<file path="src/rtl/huff_pkg.sv">
// Shared types and constants for the canonical-prefix Huffman decoder.
// Holds the code-entry layout and the decoder FSM state encoding.
package huff_pkg;

  localparam int NSYM       = 10;
  localparam int SYM_W      = 4;
  localparam int LEN_W      = 4;
  localparam int DEF_MAXLEN = 9;
  // Widest code a LEN_W length field can describe.
  localparam int CODE_W     = (1 << LEN_W) - 1;

  typedef struct packed {
    logic [CODE_W-1:0] code;
    logic [LEN_W-1:0]  len;
  } code_entry_t;

  typedef enum logic [1:0] {
    ST_IDLE   = 2'd0,
    ST_DECODE = 2'd1,
    ST_DONE   = 2'd2,
    ST_ERR    = 2'd3
  } state_t;

endpackage

</file>
<file path="src/rtl/huff_code_table.sv">
// 10-entry code table with write port and parallel prefix match.
// The lowest matching symbol index wins.
module huff_code_table
  import huff_pkg::*;
#(
  parameter int MAXLEN = DEF_MAXLEN
) (
  input  logic              clk,
  input  logic              rst_n,
  input  logic              i_we,
  input  logic [SYM_W-1:0]  i_sym,
  input  logic [MAXLEN-1:0] i_code,
  input  logic [LEN_W-1:0]  i_len,
  input  logic [MAXLEN-1:0] i_cand,
  input  logic [LEN_W-1:0]  i_cand_len,
  output logic              o_hit,
  output logic [SYM_W-1:0]  o_hit_sym
);

  code_entry_t r_tbl [NSYM];

  logic              w_wr;
  logic [CODE_W-1:0] w_mask;
  logic [CODE_W-1:0] w_cand;

  assign w_wr = i_we
             && (i_sym < SYM_W'(NSYM))
             && (i_len <= LEN_W'(MAXLEN));

  always_ff @(posedge clk or negedge rst_n) begin
    if (!rst_n) begin
      for (int i = 0; i < NSYM; i++)
        r_tbl[i] <= '0;
    end else if (w_wr) begin
      for (int i = 0; i < NSYM; i++)
        if (i_sym == SYM_W'(i))
          r_tbl[i] <= '{code: CODE_W'(i_code),
                        len:  i_len};
    end
  end

  assign w_mask = ~({CODE_W{1'b1}} << i_cand_len);
  assign w_cand = CODE_W'(i_cand);

  // Walk downwards so the lowest index overwrites.
  always_comb begin
    o_hit     = 1'b0;
    o_hit_sym = '0;
    for (int i = NSYM - 1; i >= 0; i--) begin
      if (r_tbl[i].len != '0
          && r_tbl[i].len == i_cand_len
          && ((r_tbl[i].code ^ w_cand) & w_mask) == '0) begin
        o_hit     = 1'b1;
        o_hit_sym = SYM_W'(i);
      end
    end
  end

endmodule

</file>
<file path="src/rtl/huffman_decoder.sv">
// Bit-serial canonical-prefix decoder, MSB-first, valid/ready output.
// Per-symbol counters Dnum0..9 built only with HUFF_DEC_STATS_EN.
module huffman_decoder
  import huff_pkg::*;
#(
  parameter int MAXLEN = DEF_MAXLEN,
  parameter int CNT_W  = 8
) (
  input  logic              Clk_in,
  input  logic              nRst,
  input  logic              Tbl_we,
  input  logic [SYM_W-1:0]  Tbl_sym,
  input  logic [MAXLEN-1:0] Tbl_code,
  input  logic [LEN_W-1:0]  Tbl_len,
  input  logic              Start,
  input  logic [CNT_W-1:0]  Sym_total,
  input  logic              Bit_in,
  input  logic              Bit_valid,
  output logic              Bit_ready,
  output logic [SYM_W-1:0]  Sym_out,
  output logic              Sym_valid,
  input  logic              Sym_ready,
  output logic [CNT_W-1:0]  Sym_cnt,
  output logic              Busy,
  output logic              Done,
  output logic              Err,
  output logic [CNT_W-1:0]  Dnum0,
  output logic [CNT_W-1:0]  Dnum1,
  output logic [CNT_W-1:0]  Dnum2,
  output logic [CNT_W-1:0]  Dnum3,
  output logic [CNT_W-1:0]  Dnum4,
  output logic [CNT_W-1:0]  Dnum5,
  output logic [CNT_W-1:0]  Dnum6,
  output logic [CNT_W-1:0]  Dnum7,
  output logic [CNT_W-1:0]  Dnum8,
  output logic [CNT_W-1:0]  Dnum9
);

  state_t            r_state;
  logic [MAXLEN-1:0] r_acc;
  logic [LEN_W-1:0]  r_acc_len;
  logic [SYM_W-1:0]  r_sym_out;
  logic              r_sym_valid;
  logic [CNT_W-1:0]  r_cnt;
  logic [CNT_W-1:0]  r_total;
  logic              r_done;
  logic              r_err;

  logic              w_busy;
  logic              w_bit_ready;
  logic              w_accept;
  logic              w_start;
  logic              w_emit;
  logic [MAXLEN-1:0] w_cand;
  logic [LEN_W-1:0]  w_cand_len;
  logic [CNT_W-1:0]  w_cnt_nxt;
  logic              w_hit;
  logic [SYM_W-1:0]  w_hit_sym;

  assign w_busy      = (r_state == ST_DECODE);
  assign w_bit_ready = w_busy && (!r_sym_valid || Sym_ready);
  assign w_accept    = Bit_valid && w_bit_ready;
  assign w_start     = Start && !w_busy;
  assign w_emit      = w_accept && w_hit;
  // Oldest accumulated bit falls off; it is never meaningful here.
  assign w_cand      = MAXLEN'({r_acc, Bit_in});
  assign w_cand_len  = r_acc_len + 1'b1;
  assign w_cnt_nxt   = r_cnt + 1'b1;

  huff_code_table #(
    .MAXLEN (MAXLEN)
  ) u_tbl (
    .clk        (Clk_in),
    .rst_n      (nRst),
    .i_we       (Tbl_we && !w_busy),
    .i_sym      (Tbl_sym),
    .i_code     (Tbl_code),
    .i_len      (Tbl_len),
    .i_cand     (w_cand),
    .i_cand_len (w_cand_len),
    .o_hit      (w_hit),
    .o_hit_sym  (w_hit_sym)
  );

  always_ff @(posedge Clk_in or negedge nRst) begin
    if (!nRst) begin
      r_state     <= ST_IDLE;
      r_acc       <= '0;
      r_acc_len   <= '0;
      r_sym_out   <= '0;
      r_sym_valid <= 1'b0;
      r_cnt       <= '0;
      r_total     <= '0;
      r_done      <= 1'b0;
      r_err       <= 1'b0;
    end else begin
      if (r_sym_valid && Sym_ready)
        r_sym_valid <= 1'b0;
      unique case (r_state)
        ST_DECODE: begin
          if (w_emit) begin
            r_sym_out   <= w_hit_sym;
            r_sym_valid <= 1'b1;
            r_acc       <= '0;
            r_acc_len   <= '0;
            r_cnt       <= w_cnt_nxt;
            if (w_cnt_nxt == r_total) begin
              r_state <= ST_DONE;
              r_done  <= 1'b1;
            end
          end else if (w_accept) begin
            if (w_cand_len == LEN_W'(MAXLEN)) begin
              r_state <= ST_ERR;
              r_err   <= 1'b1;
            end else begin
              r_acc     <= w_cand;
              r_acc_len <= w_cand_len;
            end
          end
        end
        default: begin
          if (w_start) begin
            r_total   <= Sym_total;
            r_cnt     <= '0;
            r_acc     <= '0;
            r_acc_len <= '0;
            r_err     <= 1'b0;
            if (Sym_total == '0) begin
              r_state <= ST_DONE;
              r_done  <= 1'b1;
            end else begin
              r_state <= ST_DECODE;
              r_done  <= 1'b0;
            end
          end
        end
      endcase
    end
  end

`ifdef HUFF_DEC_STATS_EN
  logic [CNT_W-1:0] r_dnum [NSYM];

  always_ff @(posedge Clk_in or negedge nRst) begin
    if (!nRst) begin
      for (int i = 0; i < NSYM; i++)
        r_dnum[i] <= '0;
    end else if (w_start) begin
      for (int i = 0; i < NSYM; i++)
        r_dnum[i] <= '0;
    end else if (w_emit) begin
      for (int i = 0; i < NSYM; i++)
        if (w_hit_sym == SYM_W'(i) && r_dnum[i] != '1)
          r_dnum[i] <= r_dnum[i] + 1'b1;
    end
  end

  assign Dnum0 = r_dnum[0];
  assign Dnum1 = r_dnum[1];
  assign Dnum2 = r_dnum[2];
  assign Dnum3 = r_dnum[3];
  assign Dnum4 = r_dnum[4];
  assign Dnum5 = r_dnum[5];
  assign Dnum6 = r_dnum[6];
  assign Dnum7 = r_dnum[7];
  assign Dnum8 = r_dnum[8];
  assign Dnum9 = r_dnum[9];
`else
  assign Dnum0 = '0;
  assign Dnum1 = '0;
  assign Dnum2 = '0;
  assign Dnum3 = '0;
  assign Dnum4 = '0;
  assign Dnum5 = '0;
  assign Dnum6 = '0;
  assign Dnum7 = '0;
  assign Dnum8 = '0;
  assign Dnum9 = '0;
`endif

  assign Bit_ready = w_bit_ready;
  assign Sym_out   = r_sym_out;
  assign Sym_valid = r_sym_valid;
  assign Sym_cnt   = r_cnt;
  assign Busy      = w_busy;
  assign Done      = r_done;
  assign Err       = r_err;

endmodule
</file>
<file path="config.mk">
export PLATFORM = ihp-sg13g2
export DESIGN_NAME = huffman_decoder
export DESIGN_NICKNAME = d
export VERILOG_FILES = /design/src/rtl/huff_pkg.sv /design/src/rtl/huff_code_table.sv /design/src/rtl/huffman_decoder.sv
export SDC_FILE = /design/constraint.sdc
export NUM_CORES = 1
export LEC_CHECK = 0
export ABC_AREA = 1
export BUFFER_PORTS_ARGS = -buffer_cell sg13g2_buf_2
export CAP_MARGIN = 30
export CORE_UTILIZATION = 59
export CTS_CLUSTER_SIZE = 4
export DETAILED_ROUTE_END_ITERATION = 16
export PLACE_DENSITY = 0.84
export SYNTH_ARGS = -nofsm -noshare
export SYNTH_HDL_FRONTEND = slang
export SYNTH_SLANG_ARGS = --single-unit
export TNS_END_PERCENT = 1
</file>
<file path="constraint.sdc">
create_clock -name Clk_in -period 2.54 [get_ports Clk_in]
set_input_delay 0.508 -clock Clk_in [delete_from_list [all_inputs] [get_ports Clk_in]]
set_output_delay 0.508 -clock Clk_in [all_outputs]
set_load 0.02 [all_outputs]
</file>
==> flow_summary_export.csv, run 1 <==
group,metric,value,unit
status,status,"finished, violations left",
status,violations,"max-fanout violations",
critical_path,arrival,2550,ps
critical_path,cp_max_fo,8,
synthesis,synth_cell_types,32,
grt,grt_max_degree,17,
sta,final.period_utilization,90.62,%
die,core_area,0.02834,mm^2
finish,antenna_cells,0,
route,wire_per_inst,26.88,um
critical_path,r2r_start,"r_acc_len[0]$_DFFE_PN0P_",
grt,antenna_found_initial,0,
route,vias,8111,
sta,max_freq,0.4344,GHz
hold_path,hp-class,"flop to flop",
pwr,seqPwrFrac,50.2,%
synthesis,ys_top_cells_by_area,"dfrbpq_1, nand2_1, o21ai_1",
synthesis,syn_inst,1167,
sta,min_period,2302,ps
sta,final.setup_skew,8.768,ps
grt,grt-ovfl-total,0,
die,io_pins,129,
cts,cts_max_path_buffers,3,
sta,final_hold_viol_count,0,
pwr,p_sw,2692,uW
placement,pre_cts_ws,207.9,ps
sta,maxSlewViolCount,0,
sta,fin_ws,238.2,ps
route,drt_wl_total,35.59,mm
die,tap_cells,0,
die,die_area,0.04241,mm^2
cts,clock_sinks,167,
pwr,pwr-share-clk,26.9,%
cts,post_cts_resized,0,
cts,h-tree-depth,5,
synthesis,yosysSeqAreaShare,47.46,%
cts,cts_root_buffer,"buf_8",
route,first_iter_violations,553,
flow_run,drv_cap,0,
route,drtPass1Iterations,5,
synthesis,synth_top_area_share,47.46,%
route,drc,0,
sta,slew_headroom,85.65,%
cts,clock_latency,370,ps
die,rows,44,
hold_path,min_path_cells,2,
sta,tns,0,ps
grt,grt_pass1_vias,7911,
die,initial_core_util,60.82,%
critical_path,critPathLaunch,"r_acc_len[0]$_DFFE_PN0P_",
synthesis,synth-seq-cells,167,
pwr,switching_share,26.41,%
placement,dp_hpwl,27.19,mm
critical_path,startpoint_type,"flop",
route,ant_nets,0,
hold_path,holdPathEnd,"Sym_out[1]$_DFFE_PN0P_",
placement,portBuffers,48,
grt,grt_pass1_wl,55.04,mm
placement,gp_congestion,0.4956,
pwr,p_leak,0.6881,uW
pwr,p_comb_share,22.9,%
synthesis,syn_area,0.01724,mm^2
pwr,power.density,524.8,mW/mm^2
pwr,internal_power,7500,uW
sta,worst_slew_pin_slew,359.8,ps
critical_path,r2r-end,"r_acc[5]$_DFFE_PN0P_",
finish,drive_above_1_share,12.16,%
critical_path,crit_type,"flop to flop",
sta,grt_setup_unrepaired,"false",
synthesis,syn_area_per_cell,14.77,um^2
finish,syn_to_final_growth,12.67,%
synthesis,synth.most_common_cell,"nand2_1",
hold_path,min_from,"Sym_out[1]$_DFFE_PN0P_",
synthesis,synth_warnings,1,
route,viasPerCell,6.126,
cts,cts_tree,"done",
sta,drv_fanout,1,
die,fp.dieW,205.9,um
critical_path,critPathRequiredTime,2790,ps
cts,cts_made_buffers,49,
critical_path,endpoint_kind,"flop",
pwr,ir_drop,10.88,mV
cts,clkTransAtPathRegs,30,ps
critical_path,worstRegToRegCells,17,
finish,final_nets,1351,
die,chipHeight,205.9,um
grt,grtUsageTotal,11.22,%
sta,setup_violations,0,
critical_path,reg2reg_slack,240,ps
synthesis,synth_flop_cell,"dfrbpq_1",
synthesis,synthTopCellsByCount,"nand2_1, dfrbpq_1, o21ai_1",
synthesis,synth_top_area_cell,"dfrbpq_1",
==> layout make-up <==
class / count / area (um^2)
fill: 1321 / 8920
sequential: 167 / 8181
multi-input combinational: 806 / 7504
clock buffer: 49 / 1504
timing repair buffer: 164 / 1321
tie: 80 / 580.6
inverter: 51 / 292.1
clock inverter: 7 / 38.10
==> kinds of logic (layout without fill, tap and decap cells) <==
kind of cell	after synthesis	count (layout)	synth area share (%)
buffers and inverters	193	271	8.958
flip-flops	167	167	47.46
XOR/XNOR	118	118	9.937
multiplexers	4	4	0.4211
other	1	80	0.04211
AO/OA/AOI/OAI	189	189	10.02
AND/OR/NAND/NOR	495	495	23.16
==> per-stage QoR <==
step / total power, uW / hold slack (ps) / utilization [%] / cell area [um^2] / std cells
after floorplan: 6792 / 267.9 / - / 17810 / 1246
after global placement: 7293 / 276.9 / 63.01 / 17860 / 1266
after detailed placement: 7385 / 282.8 / 63.01 / 17860 / 1266
after CTS: 10160 / 293.6 / 68.45 / 19400 / 1322
after global routing: 10630 / 306.9 / 68.53 / 19420 / 1324
final: 10190 / 295.5 / 68.53 / 19420 / 1324
==> worst max-delay path, stage by stage, from the launching register on <==
cell and delay, ps:
dfrbpq_1 250, xor2_1 280, buf_4 220, xnor2_1 110, nand3_1 130, nor2_1 90, nand2_1 90, nor2_1 80
nand2_1 150, nand2_2 60, nor2_2 50, nand3_1 60, nand2_2 130, nand3_1 80, nand2_2 120, buf_2 170
nand2_2 60, nand2_2 50
==> sequential cells by signal, indices dropped and copies added (netlist names) <==
signal,flops
u_tbl.r_tbl,130
Sym_cnt,8
r_acc,8
r_total,8
Sym_out,4
r_acc_len,4
r_state,2
Done,1
Err,1
Sym_valid,1
==> power groups by stage <==
stage	registers [uW]	logic (uW)	clock network [uW]
2_1_floorplan	5000	1790	0
3_3_place_gp	5110	2180	0
3_5_place_dp	5130	2260	0
4_1_cts	5110	2310	2750
5_1_grt	5170	2580	2880
6_report	5110	2340	2750
==> per-layer routing <==
layer / share of wire, % / vias up / wire [um] / GRT usage [%]
Metal1: - / 4020 / - / -
Metal2: 53 / 3804 / 18710 / 28.67
Metal3: 43 / 283 / 15310 / 17.21
Metal4: 4.3 / 4 / 1536 / 0.2203
Metal5: 0.076 / - / 27 / 0
==> what timing repair did <==
item                       CTS  global route
setup buffers                0             2
hold buffers                 0             0
setup endpoints to repair    0             7
==> worst max path at each step <==
| stage | slack, ps | endpoint |
|---|---|---|
| 3_3_place_gp | 280 | r_acc[1]$_DFFE_PN0P_ |
| 5_1_grt | 30 | r_acc[5]$_DFFE_PN0P_ |
| 3_5_place_dp | 210 | r_acc[7]$_DFFE_PN0P_ |
| 6_report | 240 | r_acc[5]$_DFFE_PN0P_ |
| 2_1_floorplan | 620 | r_acc[0]$_DFFE_PN0P_ |
| 4_1_cts | 220 | r_acc[5]$_DFFE_PN0P_ |
==> placed cells by master, fill, tap and decap left out, drive strengths merged <==
cell	netlist	layout
a21oi	24	24
o21ai	160	160
nor4	3	3
nand2b	11	11
nor2b	17	17
nor2	71	71
tielo	1	80
nor3	18	18
nand3b	3	3
a21o	2	2
a22oi	3	3
dfrbpq	167	167
buf	142	213
mux2	4	4
nand3	29	29
inv	51	58
xor2	62	62
and2	4	4
nand2	325	325
or3	1	1
nand4	13	13
xnor2	56	56
(Power assumes the default switching activity.)
==> run 2, diff against run 1 <==
--- a/config.mk
+++ b/config.mk
@@ -8,10 +8,13 @@
 export ABC_AREA = 1
 export BUFFER_PORTS_ARGS = -buffer_cell sg13g2_buf_2
 export CAP_MARGIN = 30
-export CORE_UTILIZATION = 59
+export CELL_PAD_IN_SITES_DETAIL_PLACEMENT = 0
+export CELL_PAD_IN_SITES_GLOBAL_PLACEMENT = 1
+export CORE_UTILIZATION = 46
 export CTS_CLUSTER_SIZE = 4
 export DETAILED_ROUTE_END_ITERATION = 16
-export PLACE_DENSITY = 0.84
+export PLACE_DENSITY = 0.83
+export RECOVER_POWER = 100
 export SYNTH_ARGS = -nofsm -noshare
 export SYNTH_HDL_FRONTEND = slang
 export SYNTH_SLANG_ARGS = --single-unit
==> run 2 against run 1 <==
Effect of this change: the flow still finishes with violations (max-fanout violations); final cell count shrank 0.30%; largest power group unchanged; combinational power is essentially flat; critical endpoint is now r_state[0]$_DFFE_PN0P_; sequential share of layout area grew 0.22 points.
==> flow_summary_export.csv, run 2 (synthesis gave the netlist of run 1 again) <==
group,metric,value,unit
die,tap_cells,0,
cts,cts_root_buffer,"buf_8",
die,chipHeight,228.6,um
cts,h-tree-depth,5,
grt,grt-ovfl-total,0,
cts,post_cts_resized,0,
die,io_pins,129,
sta,final_hold_viol_count,0,
finish,seqCellArea,0.008181,mm^2
placement,portBuffers,48,
route,viasPerCell,5.841,
critical_path,startpoint_type,"flop",
sta,fin_ws,206.5,ps
sta,worst_slew_pin_slew,509.3,ps
finish,layout_commonest_cell,"nand2_1",
status,violations,"max-fanout violations",
sta,drv_fanout,1,
grt,grt_max_degree,17,
critical_path,critPathRequiredTime,2800,ps
pwr,seqPwrFrac,50.0,%
route,first_iter_violations,371,
critical_path,cpMaxStageDelayCell,"dfrbpq_1",
placement,dpl.cell_count,1264,
cts,cts_tree,"done",
route,drt_wl_total,36.10,mm
pwr,switching_share,26.44,%
die,initial_core_util,47.26,%
cts,clkTransAtPathRegs,30,ps
finish,syn_to_final_growth,12.08,%
pwr,power.density,526.9,mW/mm^2
finish,drive_above_1_share,10.15,%
pwr,p_leak,1.174,uW
grt,grtUsageTotal,9.192,%
cts,clock_latency,370,ps
critical_path,crit_type,"flop to flop",
sta,grt_setup_unrepaired,"false",
pwr,internal_power,7486,uW
critical_path,endpoint_kind,"flop",
pwr,pwr-share-clk,27.2,%
critical_path,worstPathCellList,"buf_1 -> nand2_2 -> nor2b_2 -> nand2_2 -> nand2_2 -> nand2_1 -> buf_1 -> nand2_1 -> and2_1 -> nand2_1 -> nor2b_1 -> a21oi_1 -> nand3_1 -> nand2_2 -> buf_1 -> nand2_1 -> nand2_1 -> nand2_1 -> nand2_1",
placement,gp_congestion,0.5273,
grt,antenna_found_initial,0,
finish,antenna_cells,0,
flow_run,drv_cap,0,
critical_path,cp_max_fo,7,
grt,grt_pass1_vias,7904,
pwr,total_power,10180,uW
pwr,p_sw,2692,uW
die,fp.dieW,228.6,um
status,status,"finished, violations left",
cts,cts_made_buffers,49,
route,vias,7710,
sta,max_freq,0.4285,GHz
pwr,ir_drop,13.39,mV
finish,layout_common_cells,"nand2_1, dfrbpq_1, o21ai_1",
sta,min_period,2334,ps
route,ant_nets,0,
cts,clock_sinks,167,
finish,nFillCells,2100,
pwr,p_comb_share,22.8,%
sta,maxSlewViolCount,0,
die,core_area,0.03647,mm^2
cts,cts_max_path_buffers,3,
placement,dp_hpwl,28.26,mm
critical_path,cpMostUsedCell,"nand2_1",
sta,final.setup_skew,7.764,ps
finish,top_register,"u_tbl.r_tbl",
grt,grt_pass1_wl,55.07,mm
finish,largest_register_ffs,130,
hold_path,hp-class,"flop to flop",
cts,hold_buffers,0,
critical_path,critPathMaxStageDelay,230,ps
finish,finalNonFillerCells,1320,
finish,post-route-util,52.98,%
route,drc,0,
route,drtPass1Iterations,4,
finish,final_nets,1347,
cts,cts_setup_buffers,0,
sta,slew_headroom,79.69,%
route,wire_per_inst,27.35,um
die,die_area,0.05225,mm^2
sta,final.period_utilization,91.87,%
placement,pre_cts_ws,221.5,ps
critical_path,reg2reg_slack,210,ps
sta,setup_violations,0,
sta,tns,0,ps
finish,multi_input_area,0.007490,mm^2
die,rows,50,
critical_path,arrival,2590,ps
-- run 2: power by group through the flow --
stage	registers, uW	logic [uW]	clock network (uW)
2_1_floorplan	5000	1790	0
3_5_place_dp	5120	2320	0
4_1_cts	5100	2330	2770
3_3_place_gp	5110	2280	0
6_report	5090	2330	2760
5_1_grt	5160	2590	2900
-- run 2: worst max-delay path, delay by kind of cell, from the launching register on --
kind | cells | cell delay [ps]
DFF | 1 | 230
and+or+nand+nor | 15 | 1400
AOI/OAI and AO/OA | 1 | 160
buffers and inverters | 3 | 420
-- run 2: final cells by class --
type | instances | share of cell area, %
sequential | 167 | 42.35
multi-input combinational | 806 | 38.77
clock buffer | 49 | 7.786
timing repair buffer | 160 | 6.386
tie | 80 | 3.005
inverter | 51 | 1.512
clock inverter | 7 | 0.1972
-- run 2: path summary, 6_finish.rpt --
| path | from | to | depth (start not counted) |
|---|---|---|---|
| min reg2reg | Sym_out[1]$_DFFE_PN0P_ | Sym_out[1]$_DFFE_PN0P_ | 2 |
| max in group asynchronous | nRst | u_tbl.r_tbl[175]$_DFFE_PN0P_ | 4 |
| min in group asynchronous | nRst | u_tbl.r_tbl[139]$_DFFE_PN0P_ | 1 |
| max reg2reg | r_acc_len[0]$_DFFE_PN0P_ | r_state[0]$_DFFE_PN0P_ | 19 |
| min | Sym_out[1]$_DFFE_PN0P_ | Sym_out[1]$_DFFE_PN0P_ | 2 |
| max | r_acc_len[0]$_DFFE_PN0P_ | r_state[0]$_DFFE_PN0P_ | 19 |
-- run 2: metrics by stage --
stage	area [um^2]	hold WS, ps
floorplan	17810	267.9
global placement	17860	279.8
detailed placement	17860	282.0
CTS	19410	287.9
global route	19320	289.9
finish	19320	285.1
-- run 2: metal layers --
metal | up-vias | global-route usage (%) | wire, um | part of all wire, %
Metal5 | - | 0 | 0 | 0
Metal4 | 0 | 0 | 774 | 2.1
Metal3 | 124 | 15.48 | 16690 | 46
Metal2 | 3582 | 21.86 | 18630 | 52
Metal1 | 4004 | - | - | -
